`config.mk`:
```
export PLATFORM = asap7
export DESIGN_NAME = ast_fifo_sched_flat
export DESIGN_NICKNAME = d
export VERILOG_FILES = /design/src/rtl/ast_fifo_sched_if.sv /design/src/rtl/ast_fifo_sched.sv /design/src/flat_wrapper.sv
export SDC_FILE = /design/constraint.sdc
export NUM_CORES = 1
export LEC_CHECK = 0
export ABC_AREA = 1
export BUFFER_PORTS_ARGS = -buffer_cell BUFx3_ASAP7_75t_R
export CORE_MARGIN = 1
export CORE_UTILIZATION = 55
export CORNER = BC
export CTS_CLUSTER_SIZE = 14
export DETAILED_ROUTE_END_ITERATION = 10
export GPL_TIMING_DRIVEN = 0
export PLACE_DENSITY = 0.81
export SLEW_MARGIN = 20
export SYNTH_ARGS = -nofsm -noshare
export SYNTH_HDL_FRONTEND = slang
export SYNTH_HIERARCHICAL = 1
export SYNTH_MINIMUM_KEEP_SIZE = 0
export SYNTH_SLANG_ARGS = --single-unit
```
`constraint.sdc`:
```
# times in ps, capacitances in fF
create_clock -name clk -period 220 [get_ports clk]
set_input_delay 11 -clock clk [delete_from_list [all_inputs] [get_ports clk]]
set_output_delay 11 -clock clk [all_outputs]
set_load 10 [all_outputs]
```
`src/rtl/ast_fifo_sched_if.sv`:
```
// Control/status bundle between the FIFO-bank sequencer and its tile controller.
// The FIFO-facing vectors travel with it so one handle carries the whole edge.
interface ast_fifo_sched_if #(
    parameter int NUM_FIFOS = 8
);
    logic                 start;
    logic                 abort;
    logic                 stall;
    logic                 tile_ready;
    logic                 busy;
    logic                 done;
    logic [NUM_FIFOS-1:0] rst_ptr_o;
    logic [NUM_FIFOS-1:0] load_o;
    logic [NUM_FIFOS-1:0] pop_o;
    logic [NUM_FIFOS-1:0] out_valid;

    modport master (
        output start, abort, stall,
        input  tile_ready, busy, done, rst_ptr_o, load_o, pop_o, out_valid
    );

    modport slave (
        input  start, abort, stall,
        output tile_ready, busy, done, rst_ptr_o, load_o, pop_o, out_valid
    );
endinterface

```
`src/rtl/ast_fifo_sched.sv`:
```
// Tile sequencer for a bank of ast_ldfifo instances: clear, load, skewed pop
// wavefront into the systolic array, drain, done.

// One row of the wavefront: pops while the shared stream index lies in this
// row's window, and flags the registered FIFO output one cycle later.
module ast_fifo_sched_row #(
    parameter int ROW   = 0,
    parameter int DEPTH = 8,
    parameter int TW    = 4
) (
    input  logic          clk,
    input  logic          rst,
    input  logic          en,
    input  logic          clr,
    input  logic [TW-1:0] t,
    output logic          pop,
    output logic          vld
);
    localparam logic [TW-1:0] LO  = TW'(ROW);
    localparam logic [TW-1:0] LEN = TW'(DEPTH);

    // Modular distance: t below LO wraps far above LEN, so one compare covers both bounds.
    logic [TW-1:0] rel;
    assign rel = t - LO;
    assign pop = en && (rel < LEN);

    always_ff @(posedge clk or negedge rst) begin
        if (!rst)     vld <= 1'b0;
        else if (clr) vld <= 1'b0;
        else          vld <= pop;
    end
endmodule

module ast_fifo_sched #(
    parameter int NUM_FIFOS    = 8,
    parameter int DEPTH        = 8,
    parameter int DRAIN_CYCLES = 8
) (
    input  logic            clk,
    input  logic            rst,
    ast_fifo_sched_if.slave bus
);
    localparam int TW = $clog2(DEPTH + NUM_FIFOS);
    localparam int DW = (DRAIN_CYCLES > 0) ? $clog2(DRAIN_CYCLES + 1) : 1;
    localparam logic [TW-1:0] T_LAST = TW'(DEPTH + NUM_FIFOS - 2);
    localparam logic [DW-1:0] D_LAST = DW'(DRAIN_CYCLES - 1);

    typedef enum logic [2:0] {
        S_IDLE, S_CLEAR, S_LOAD, S_STREAM, S_DRAIN, S_DONE, S_ABORT
    } state_t;

    state_t         state, state_nxt;
    logic [TW-1:0]  t, t_nxt;
    logic [DW-1:0]  d, d_nxt;
    logic           tile_ready, busy, done, clr_ptr, load, pop_en, vld_clr;
    logic [NUM_FIFOS-1:0] pop, vld;

    always_ff @(posedge clk or negedge rst) begin
        if (!rst) begin
            state <= S_IDLE;
            t     <= '0;
            d     <= '0;
        end else begin
            state <= state_nxt;
            t     <= t_nxt;
            d     <= d_nxt;
        end
    end

    always_comb begin
        state_nxt  = state;
        t_nxt      = '0;
        d_nxt      = '0;
        tile_ready = (state == S_IDLE);
        busy       = (state != S_IDLE);
        done       = (state == S_DONE);
        clr_ptr    = (state == S_CLEAR) || (state == S_ABORT);
        load       = (state == S_LOAD);
        pop_en     = (state == S_STREAM) && !bus.stall && !bus.abort;
        vld_clr    = (state == S_IDLE) || (state == S_ABORT);

        case (state)
            S_IDLE:   if (bus.start) state_nxt = S_CLEAR;
            S_CLEAR:  state_nxt = S_LOAD;
            S_LOAD:   state_nxt = S_STREAM;
            S_STREAM: begin
                t_nxt = t;
                if (!bus.stall) begin
                    if (t == T_LAST) begin
                        state_nxt = (DRAIN_CYCLES > 0) ? S_DRAIN : S_DONE;
                        t_nxt     = '0;
                    end else begin
                        t_nxt = t + 1'b1;
                    end
                end
            end
            S_DRAIN: begin
                d_nxt = d;
                if (!bus.stall) begin
                    if (d == D_LAST) begin
                        state_nxt = S_DONE;
                        d_nxt     = '0;
                    end else begin
                        d_nxt = d + 1'b1;
                    end
                end
            end
            S_DONE:   state_nxt = S_IDLE;
            S_ABORT:  state_nxt = S_IDLE;
            default:  state_nxt = S_IDLE;
        endcase

        // Abort overrides every in-flight transition, including stall holds.
        if (bus.abort && (state != S_IDLE) && (state != S_ABORT)) begin
            state_nxt = S_ABORT;
            t_nxt     = '0;
            d_nxt     = '0;
        end
    end

    for (genvar i = 0; i < NUM_FIFOS; i++) begin : g_row
        ast_fifo_sched_row #(.ROW(i), .DEPTH(DEPTH), .TW(TW)) u_row (
            .clk (clk),
            .rst (rst),
            .en  (pop_en),
            .clr (vld_clr),
            .t   (t),
            .pop (pop[i]),
            .vld (vld[i])
        );
    end

    assign bus.tile_ready = tile_ready;
    assign bus.busy       = busy;
    assign bus.done       = done;
    assign bus.rst_ptr_o  = {NUM_FIFOS{clr_ptr}};
    assign bus.load_o     = {NUM_FIFOS{load}};
    assign bus.pop_o      = pop;
    assign bus.out_valid  = vld;
endmodule

```
`src/flat_wrapper.sv`:
```
// flat-port wrapper written by rule: the top's interface ports become plain ports
module ast_fifo_sched_flat 
#(
    parameter int NUM_FIFOS    = 8,
    parameter int DEPTH        = 8,
    parameter int DRAIN_CYCLES = 8
)
  (clk, rst, bus_start, bus_abort, bus_stall, bus_tile_ready, bus_busy, bus_done, bus_rst_ptr_o, bus_load_o, bus_pop_o, bus_out_valid);
  ast_fifo_sched_if #(.NUM_FIFOS(NUM_FIFOS)) bus_i ();
  input  logic clk;
  input  logic rst;
  input wire logic [$bits(bus_i.start)-1:0] bus_start;
  input wire logic [$bits(bus_i.abort)-1:0] bus_abort;
  input wire logic [$bits(bus_i.stall)-1:0] bus_stall;
  output wire logic [$bits(bus_i.tile_ready)-1:0] bus_tile_ready;
  output wire logic [$bits(bus_i.busy)-1:0] bus_busy;
  output wire logic [$bits(bus_i.done)-1:0] bus_done;
  output wire logic [$bits(bus_i.rst_ptr_o)-1:0] bus_rst_ptr_o;
  output wire logic [$bits(bus_i.load_o)-1:0] bus_load_o;
  output wire logic [$bits(bus_i.pop_o)-1:0] bus_pop_o;
  output wire logic [$bits(bus_i.out_valid)-1:0] bus_out_valid;
  assign bus_i.start = bus_start;
  assign bus_i.abort = bus_abort;
  assign bus_i.stall = bus_stall;
  assign bus_tile_ready = bus_i.tile_ready;
  assign bus_busy = bus_i.busy;
  assign bus_done = bus_i.done;
  assign bus_rst_ptr_o = bus_i.rst_ptr_o;
  assign bus_load_o = bus_i.load_o;
  assign bus_pop_o = bus_i.pop_o;
  assign bus_out_valid = bus_i.out_valid;
  ast_fifo_sched #(.NUM_FIFOS(NUM_FIFOS), .DEPTH(DEPTH), .DRAIN_CYCLES(DRAIN_CYCLES)) u_core (.clk(clk), .rst(rst), .bus(bus_i));
endmodule
```
==> results of run 1 <==
## sequential cells by signal, summed over array words and instances (netlist names)
signal / cells
u_core/g_row.u_row/vld: 8
u_core/d: 4
u_core/t: 4
u_core/state: 3
## per-stage QoR
step | instances | setup slack (ps) | setup TNS, ps | utilization | hold slack [ps]
final | 303 | 7.915 | 0 | 0.7262 | 2.077
after global routing | 303 | 1.737 | 0 | 0.7262 | 2.260
after CTS | 301 | 0.03159 | 0 | 0.7173 | 1.670
after detailed placement | 290 | -13.12 | -15.97 | 0.6863 | 14.66
after global placement | 290 | -8.560 | -8.560 | 0.6863 | 14.53
after floorplan | 203 | 1.925 | 0 | - | -5.904
## per-layer routing
metal | track usage | vias up | share of wire
M7 | 0 | - | 0
M6 | 0 | 0 | 0
M5 | 0.02586 | 0 | 0.040
M4 | 0.01810 | 25 | 0.072
M3 | 0.1342 | 83 | 0.50
M2 | 0.1524 | 883 | 0.38
M1 | - | 666 | -
## cells in the mapped netlist (2+ instances only)
master / number
AND2x2: 2
AND3x1: 3
AOI21x1: 11
BUFx2: 16
BUFx6f: 2
DFFASRHQNx1: 19
INVx1: 33
INVx2: 2
INVx3: 3
NAND2x1: 19
NAND2x2: 2
NAND3x1: 7
NOR2x1: 24
NOR2x2: 4
NOR3x1: 11
OA21x2: 2
OAI21x1: 15
TIEHIx1: 9
XOR2x2: 2
## path summary, 6_finish.rpt
check | from | end | slack (ps)
max | u_core/t[3] | bus_pop_o[1] | 8
min | bus_abort | u_core/d[1] | 2
max reg2reg | u_core/state[1] | u_core/state[2] | 23
min reg2reg | u_core/d[1] | u_core/d[1] | 50
max in group asynchronous | rst | u_core/d[2] | 203
min in group asynchronous | rst | u_core/g_row[6].u_row/vld | 2
## layout by cell type, fill, tap and decap left out, types with 5 or more instances in the layout
| master | count |
|---|---|
| DFFASRHQNx1 | 19 |
| BUFx2 | 22 |
| INVx3 | 5 |
| BUFx6f | 5 |
| NOR2x2 | 5 |
| INVx1 | 30 |
| BUFx3 | 40 |
| NAND3x1 | 6 |
| TIEHIx1 | 19 |
| AOI21x1 | 11 |
| NAND2x1 | 19 |
| NOR3x1 | 11 |
| NOR2x1 | 23 |
| OAI21x1 | 15 |
## final cells by class
| cell class | count | area (um2) |
|---|---|---|
| multi-input combinational | 108 | 12.90 |
| tie | 19 | 0.8311 |
| buffer | 19 | 1.720 |
| tap | 48 | 1.400 |
| clock buffer | 4 | 0.4520 |
| timing repair buffer | 48 | 4.389 |
| fill | 233 | 11.59 |
| inverter | 38 | 1.852 |
| sequential | 19 | 7.203 |
## worst max-delay path, stage by stage, from the launching register on
cell and delay (ps):
DFFASRHQNx1 58, INVx3 28, INVx1 19, AND3x2 26
NOR2x1 9, BUFx3 21
## report_power, final
part | internal (mW) | total, mW | leakage (nW) | switching [mW]
Combinational | 0.276 | 0.812 | 15.1 | 0.536
Clock | 0.0493 | 0.0927 | 0.359 | 0.0435
Sequential | 0.101 | 0.113 | 1.94 | 0.0124
## cell families (layout without fill, tap and decap cells)
family / Yosys count / count (layout) / synth area share
and+or+nand+nor: 75 / 75 / 0.3631
buffers and inverters: 57 / 109 / 0.1470
AOI/OAI and AO/OA: 29 / 29 / 0.1433
DFF: 19 / 19 / 0.3025
other: 9 / 19 / 0.01653
xor gates and xnor gates: 4 / 4 / 0.02756
## repair_timing
item                                    CTS  global route
setup buffers                             4             2
pin swaps                                 2             1
endpoints found under the setup margin    8             7
resized for setup                         5             6
hold buffers                              3             0
hold endpoints to repair                 21             0
==> results by group, run 1 <==
CTS
  – Root buf cell: BUFx2
  – Bufs on Longest Clock Path: 2
  – CTS tree: done
  – H-tree lvl count: 1
  – Worst skew pair latency: 35 ps
  – Number of CTS-inserted buffers: 3
  – CTS Sinks: 19
  – CTS clk-pin slew, worst paths: 26 ps

Critical path
  – Worst Path Required: 209 ps
  – Crit path kind: reg2out
  – CP Capture Type: output pin
  – Critical path startpoint category: register
  – CP Data Arrival Time: 201 ps
  – CP Max Fanout: 15
  – R2R cell count: 8

Drt
  – DRC: 0
  – Final ANT Viol Nets: 0
  – Post-DR wirelength/cell: 1.238 um
  – Vias per cell: 5.469
  – M2 wire length: 143 um
  – M4 Wirelength: 27 um
  – M3 routed WL: 188 um
  – Via count: 1657
  – First-pass DRT Iterations: 2
  – DRT Wirelength: 375 um
  – 1st-iter DRT viols: 49

Flow run
  – Max cap viols: 0

Cells and area
  – Cell area after layout: 30.75 um2
  – Area delta synth->final: 29.15%
  – Fraction of layout cells with a size suffix above 1: 0.3804
  – Final Net Count: 261
  – Ant diodes: 0

Floorplanning
  – Total core area: 42.34 um2
  – Ports: 40
  – Die Ht: 8.579 um
  – Chip width: 8.579 um
  – Die Footprint: 73.60 um2
  – # rows: 24
  – Initial Utilization: 0.5623

Place
  – Cell Area, Placed: 29.06 um2
  – # port buffers: 39
  – DPL Wire Length: 295.4 um
  – Gpl congestion: 0.4886

Yosys
  – Register area share after synthesis: 0.3025
  – Post-synthesis instance area: 23.81 um2
  – Largest cells by area after synthesis: DFFASRHQNx1 (30%), NOR2x1 (8.8%), NOR3x1 (7.4%)
  – Synth top area share: 0.3025
  – Register bit total from synthesis: 19
  – Asr flop ratio synth: 1.000
  – Cells after synthesis: 193
  – Synth area leader: DFFASRHQNx1
  – Mean Syn Cell Area: 0.1234 um2
  – Ys Warns: 41
  – Main synth FF type: DFFASRHQNx1
  – Netlist cell types: 26

Timing
  – Max Transition Viols Final: 0
  – Fmax: 4715 MHz
  – Slew headroom: 0.7988
  – Final period util: 0.9640
  – Hold Fails Final Rpt: 0
  – # setup viols final: 0
  – Worst-margin pin slew: 64.38 ps
  – Tmin final: 212.1 ps
  – Final clock skew: 2.744 ps
  – RSZ-0062 raised after global routing: no

Global route
  – Overflow after GRT: 0
  – Largest net degree at the start of global routing: 20
  – First-pass GRT wire length: 660 um
  – Vias in the first global route: 1499
  – GRT Util Overall: 0.06799

Power
  – Pwr Density: 33120 nW/um2
  – P_leak: 17.41 nW
  – Power, Total: 1.018 mW
  – Worst vdd ir: 7097 uV

Hold path
  – Hold-critical path depth: 3
  – Hold crit path type: in2reg

Status
  – Outcome: complete, no violations
No activity file was read; power rests on OpenSTA's default activity.
==> run 2: changes to the inputs <==
- REMOVE_ABC_BUFFERS: not set -> 1
==> run 2 against run 1 <==
- utilization decreased by 4.6 points
- sequential share of layout area grew 1.6 points
- critical path depth unchanged
- worst hold slack better by 0.91 ps
- register-to-register slack got worse by 11 ps
- largest cell class unchanged
- clock power shrank 30%
- setup slack better by 1.6 ps
==> results by group, run 2 (same netlist as run 1, synthesis figures left out) <==
Status
  – Outcome: complete, no violations

Floorplanning
  – Ports: 40 (unchanged)
  – Total core area: 42.34 um2 (unchanged)
  – # rows: 24 (unchanged)
  – Initial Utilization: 0.5623 (unchanged)
  – Chip width: 8.579 um (unchanged)
  – Die Ht: 8.579 um (unchanged)
  – Die Footprint: 73.60 um2 (unchanged)

CTS
  – CTS Sinks: 19 (unchanged)
  – Number of CTS-inserted buffers: 3 (unchanged)
  – Root buf cell: BUFx2
  – Worst skew pair latency: 34 ps (about the same)
  – CTS tree: done
  – CTS clk-pin slew, worst paths: 23 ps (-2 ps)
  – H-tree lvl count: 1 (unchanged)
  – Bufs on Longest Clock Path: 2 (unchanged)

Place
  – Pre-CTS setup slack: -41.95 ps (-28.83 ps)
  – Gpl congestion: 0.4803 (-1.7%)
  – DPL Wire Length: 284.7 um (-3.6%)
  – # port buffers: 39 (unchanged)
  – Cell Area, Placed: 27.34 um2 (-5.9%)
  – Placed Cells: 271 (-6.6%)

Critical path
  – Most frequent CP cell: BUFx3
  – Sequence of cells on the critical path: BUFx3 -> NOR2x2 -> NAND2x2 -> NAND2x1 -> BUFx3
  – Slowest stage delay, CP: 55 ps (-3 ps)
  – Worst path bufs/invs: 2 (-1)
  – CP Max Fanout: 10 (-5)
  – Worst Path Required: 209 ps (about the same)
  – CP Data Arrival Time: 200 ps (-2 ps)
  – Critical path startpoint category: register
  – Delay-heaviest family, CP: buffers and inverters
  – Worst path slowest cell: DFFASRHQNx1
  – Crit path kind: reg2out
  – CP Capture Type: output pin

Cells and area
  – Most common cell after layout, fill and taps aside: BUFx3
  – Fin util: 0.6801 (-0.04614)
  – Most frequent cells in the layout: BUFx3 (45), INVx1 (29), NOR2x1 (23)
  – Max reg flops: 8 (unchanged)
  – Final Net Count: 243 (-6.9%)
  – Fin cells: 285 (-5.9%)
  – Cell area after layout: 28.80 um2 (-6.4%)
  – Ant diodes: 0 (unchanged)
  – Reg with most FFs: u_core/g_row.u_row/vld
  – Biggest regs: u_core/g_row.u_row/vld: 8 flops, u_core/d: 4 flops, u_core/t: 4 flops
  – Fraction of layout cells with a size suffix above 1: 0.3376 (-0.04284)
  – Area delta synth->final: 20.94%

Power
  – P_leak: 15.80 nW (-9.2%)
  – Pwr Density: 30430 nW/um2 (-8.1%)
  – Internal: 0.3118 mW (-27%)
  – Power, Total: 0.8762 mW (-14%)
  – Combinational share of power: 0.791 (-0.007)
  – Sequential share of power: 0.135 (+0.024)
  – Switching power: 0.5644 mW (-4.6%)
  – Clock share of power: 0.074 (-0.017)
  – Worst vdd ir: 11990 uV (+69%)
  – Switching Share: 0.6441 (+0.06302)

Timing
  – RSZ-0062 raised after global routing: no
  – Hold_ws: 2.989 ps (+0.9121 ps)
  – TNS Setup: 0 ps (unchanged)
  – Final period util: 0.9569 (-0.007118)
  – Final clock skew: 2.573 ps (-0.1712 ps)
  – Tmin final: 210.5 ps (-1.566 ps)
  – Hold Fails Final Rpt: 0 (unchanged)
  – Worst-margin pin slew: 64.35 ps (-0.02953 ps)
  – Max Transition Viols Final: 0 (unchanged)
  – # setup viols final: 0 (unchanged)
  – Setup ws final: 9.481 ps (+1.566 ps)
  – Fmax: 4750 MHz (+0.74%)
  – Slew headroom: 0.7989 (about the same)

Flow run
  – Max cap viols: 0 (unchanged)

Drt
  – Via count: 1580 (-4.6%)
  – Final ANT Viol Nets: 0 (unchanged)
  – Vias per cell: 5.544 (+1.4%)
  – DRC: 0 (unchanged)
  – 1st-iter DRT viols: 6 (-88%)
  – DRT Wirelength: 360 um (-4.0%)
  – M3 routed WL: 176 um (-6.4%)
  – M2 wire length: 131 um (-8.4%)
  – Post-DR wirelength/cell: 1.263 um (+2.1%)
  – M4 Wirelength: 28 um (+3.7%)
  – First-pass DRT Iterations: 2 (unchanged)

Hold path
  – Hold crit path type: in2reg

Global route
  – GRT Util Overall: 0.06294 (-0.005056)
  – First-pass GRT wire length: 610 um (-7.6%)
  – Vias in the first global route: 1415 (-5.6%)
  – Largest net degree at the start of global routing: 20 (unchanged)
  – Overflow after GRT: 0 (unchanged)
==> run 2: cell count changes in the layout (fill, tap and decap cells not counted) <==
cell	change
BUFx2	-15
BUFx3	+5
BUFx6f	-4
BUFx4f	-2
BUFx12	-1
BUFx12f	-1
INVx1	-1
INVx2	+1
==> run 2: final timing paths <==
check | startpoint | endpoint | slack [ps] | depth (start not counted)
worst max-delay path | u_core/state[2] | bus_rst_ptr_o[0] | 9 | 5
worst min register to register | u_core/d[1] | u_core/d[1] | 49 | 2
max in group asynchronous | rst | u_core/g_row[4].u_row/vld | 201 | 3
min in group asynchronous | rst | u_core/g_row[7].u_row/vld | 4 | 3
worst max register to register | u_core/state[2] | u_core/t[1] | 12 | 7
worst min-delay path | bus_abort | u_core/d[1] | 3 | 3
==> run 2: final cells by class <==
class | instances | area (um2)
Clock buffer | 4 | 0.2916
Fill cell | 235 | 13.54
Inverter | 38 | 1.866
Multi-Input combinational cell | 108 | 12.90
Sequential cell | 19 | 7.203
Tap cell | 48 | 1.400
Tie cell | 19 | 0.8311
Timing Repair Buffer | 49 | 4.301
==> run 2: worst register-to-register path, stage by stage, from the launching register on <==
cell and delay, ps:
DFFASRHQNx1 54, BUFx3 30, NOR2x2 15, NAND2x2 14
NAND2x2 23, OAI21x1 38, INVx3 11, OAI21x1 10
==> run 2: timing repair <==
item	4_1_cts	5_1_grt
resized for setup	5	3
setup buffers	6	1
hold buffers	3	0
hold endpoints to repair	20	0
endpoints found under the setup margin	37	13
pin swaps	1	1
==> run 2: per-layer routing <==
layer  up-vias  global-route usage  share of wire
M7           -                   0              0
M6           0                   0              0
M5           0             0.03506          0.067
M4          36             0.01371          0.078
M3          84              0.1186           0.49
M2         830              0.1408           0.36
M1         630                   -              -
==> run 2: power groups by stage <==
stage          clock network, mW  logic, mW  registers, mW
6_report                  0.0647      0.693          0.119
4_1_cts                   0.0667      0.694          0.118
3_3_place_gp                   0      0.633          0.156
3_5_place_dp                   0      0.636          0.156
2_1_floorplan                  0      0.354          0.152
5_1_grt                   0.0696      0.712          0.119
==> run 3: changes to the inputs <==
- PLACE_DENSITY: 0.81 -> 0.8
==> run 3 against run 2 <==
- clock skew grew 0.10 ps
- utilization is 0.41 points higher
- critical path depth grew 1
- sequential power about the same
- global-route usage grew 0.094 points
- clock-buffer cell count unchanged
- non-clock buffer count rose by 2
==> results by group, run 3 (same netlist as run 1, synthesis figures left out) <==
Status
  – Outcome: complete, no violations

Place
  – # port buffers: 39 (unchanged)
  – DPL Wire Length: 284.3 um (-0.14%)
  – Cell Area, Placed: 27.34 um2 (unchanged)
  – Gpl congestion: 0.4815 (+0.25%)

Timing
  – TNS Setup: 0 ps (unchanged)
  – Final period util: 0.9825 (+0.02557)
  – Slew headroom: 0.7970 (-0.001868)
  – Fmax: 4627 MHz (-2.6%)
  – Hold Fails Final Rpt: 0 (unchanged)
  – Worst-margin pin slew: 64.95 ps (+0.5978 ps)
  – Tmin final: 216.1 ps (+5.626 ps)
  – # setup viols final: 0 (unchanged)
  – RSZ-0062 raised after global routing: yes
  – Max Transition Viols Final: 0 (unchanged)
  – Final clock skew: 2.676 ps (+0.1030 ps)

Critical path
  – CP Capture Type: output pin
  – CP Max Fanout: 8 (-2)
  – Reg-to-Reg Start: u_core/state[1]
  – Critical path startpoint category: register
  – Worst Path Required: 209 ps (about the same)
  – Worst reg2reg path endpoint: u_core/t[1]
  – R2R cell count: 8 (+1)
  – FF-to-FF setup slack: 5 ps (-7 ps)
  – CP Data Arrival Time: 205 ps (+6 ps)
  – Crit path kind: reg2out
  – Worst setup path start: u_core/state[1]

Cells and area
  – Final Net Count: 245 (+0.82%)
  – Max reg flops: 8 (unchanged)
  – Ant diodes: 0 (unchanged)
  – Reg with most FFs: u_core/g_row.u_row/vld
  – Fraction of layout cells with a size suffix above 1: 0.3431 (+0.005543)
  – Biggest regs: u_core/g_row.u_row/vld: 8 flops, u_core/d: 4 flops, u_core/t: 4 flops
  – Multi-input logic area: 12.90 um2 (unchanged)
  – Most frequent cells in the layout: BUFx3 (47), INVx1 (29), NOR2x1 (23)
  – Seq. cell area: 7.203 um2 (unchanged)
  – Most common cell after layout, fill and taps aside: BUFx3
  – Cell area after layout: 28.97 um2 (+0.61%)
  – Area delta synth->final: 21.68%
  – Fillers: 237 (+0.85%)

Global route
  – Overflow after GRT: 0 (unchanged)
  – GRT Util Overall: 0.06388 (+0.0009450)
  – M2 GRT Util: 0.1415 (+0.0007159)
  – Largest net degree at the start of global routing: 20 (unchanged)
  – Grt peak-use layer: M2
  – M4 Use GR: 0.01591 (+0.002194)
  – Vias in the first global route: 1443 (+2.0%)
  – GR Layer Usage M3: 0.1241 (+0.005485)
  – First-pass GRT wire length: 628 um (+3.0%)

Drt
  – DRT Wirelength: 370 um (+2.8%)
  – Via count: 1578 (-0.13%)
  – Final ANT Viol Nets: 0 (unchanged)
  – Post-DR wirelength/cell: 1.289 um (+2.1%)
  – Vias per cell: 5.498 (-0.82%)
  – First-pass DRT Iterations: 2 (unchanged)
  – 1st-iter DRT viols: 14 (+8)
  – DRC: 0 (unchanged)

Hold path
  – Hold_sp: bus_abort
  – Hold-critical path depth: 3 (unchanged)
  – Hold crit path type: in2reg
  – Hold endpoint: u_core/d[1]

Floorplanning
  – Ports: 40 (unchanged)
  – Die Footprint: 73.60 um2 (unchanged)
  – Die Ht: 8.579 um (unchanged)
  – Chip width: 8.579 um (unchanged)
  – # rows: 24 (unchanged)
  – Initial Utilization: 0.5623 (unchanged)
  – Total core area: 42.34 um2 (unchanged)

CTS
  – CTS tree: done
  – Root buf cell: BUFx2
  – Bufs on Longest Clock Path: 2 (unchanged)
  – CTS clk-pin slew, worst paths: 25 ps (+2 ps)
  – CTS Sinks: 19 (unchanged)
  – H-tree lvl count: 1 (unchanged)
  – Worst skew pair latency: 34 ps (about the same)
  – Number of CTS-inserted buffers: 3 (unchanged)

Power
  – Worst vdd ir: 11700 uV (-2.4%)
  – P_leak: 16.00 nW (+1.3%)
  – Pwr Density: 30560 nW/um2 (+0.41%)
  – Power, Total: 0.8852 mW (+1.0%)

Flow run
  – Max cap viols: 0 (unchanged)
-- run 3: changes by cell type in the layout (fill, tap and decap cells not counted), sizes merged --
cell  before  now
BUF       53   55
-- run 3: per-layer routing --
metal  vias to the layer above  routed length (um)
M5                           0                  22
M3                          73                 182
M2                         836                 144
M4                          34                  21
M7                           -                   0
M1                         635                   -
M6                           0                   0
-- run 3: worst max-delay path by stage --
stage | endpoint | slack (ps) | cells after the start
after detailed placement | bus_pop_o[2] | -42 | 7
after floorplan | bus_rst_ptr_o[0] | -122 | 3
after CTS | bus_load_o[5] | 3 | 6
after global routing | bus_rst_ptr_o[3] | -1 | 6
after global placement | bus_pop_o[2] | -40 | 7
final | bus_rst_ptr_o[4] | 4 | 6
-- run 3: report_power, final --
group | leakage (nW) | switching (mW) | internal [mW]
Sequential | 1.94 | 0.0182 | 0.101
Clock | 0.174 | 0.0414 | 0.0244
Combinational | 13.9 | 0.508 | 0.192
Total | 16.0 | 0.568 | 0.317
-- run 3: what timing repair did --
item / 4_1_cts / 5_1_grt
setup endpoints to repair: 37 / 14
hold buffers: 3 / 0
pin swaps: 1 / 3
endpoints found under the hold margin: 20 / 0
resized for setup: 5 / 3
setup buffers: 6 / 3
-- run 3: worst max-delay path, cell delays in order, from the launching register on --
cell and delay (ps):
DFFASRHQNx1 54, BUFx3 19, BUFx3 19, NOR2x2 11, NAND2x2 11, NAND2x1 25
BUFx3 28
-- run 3: final cells by class --
class / count / area share
multi-input cells: 108 / 0.4454
flip-flops and latches: 19 / 0.2486
repair buffers: 51 / 0.1545
inverters: 38 / 0.06442
well taps: 48 / 0.04831
tie cells: 19 / 0.02869
clock buffers: 4 / 0.01007
-- run 3: through the flow --
step | std cells | utilization | hold slack, ps | setup WS [ps]
after global routing | 287 | 0.6842 | 2.854 | -0.9712
after floorplan | 184 | - | -5.904 | -121.7
after global placement | 271 | 0.6457 | 14.50 | -40.07
after CTS | 284 | 0.6770 | 2.470 | 3.412
after detailed placement | 271 | 0.6457 | 14.19 | -42.28
final | 287 | 0.6842 | 2.620 | 3.855
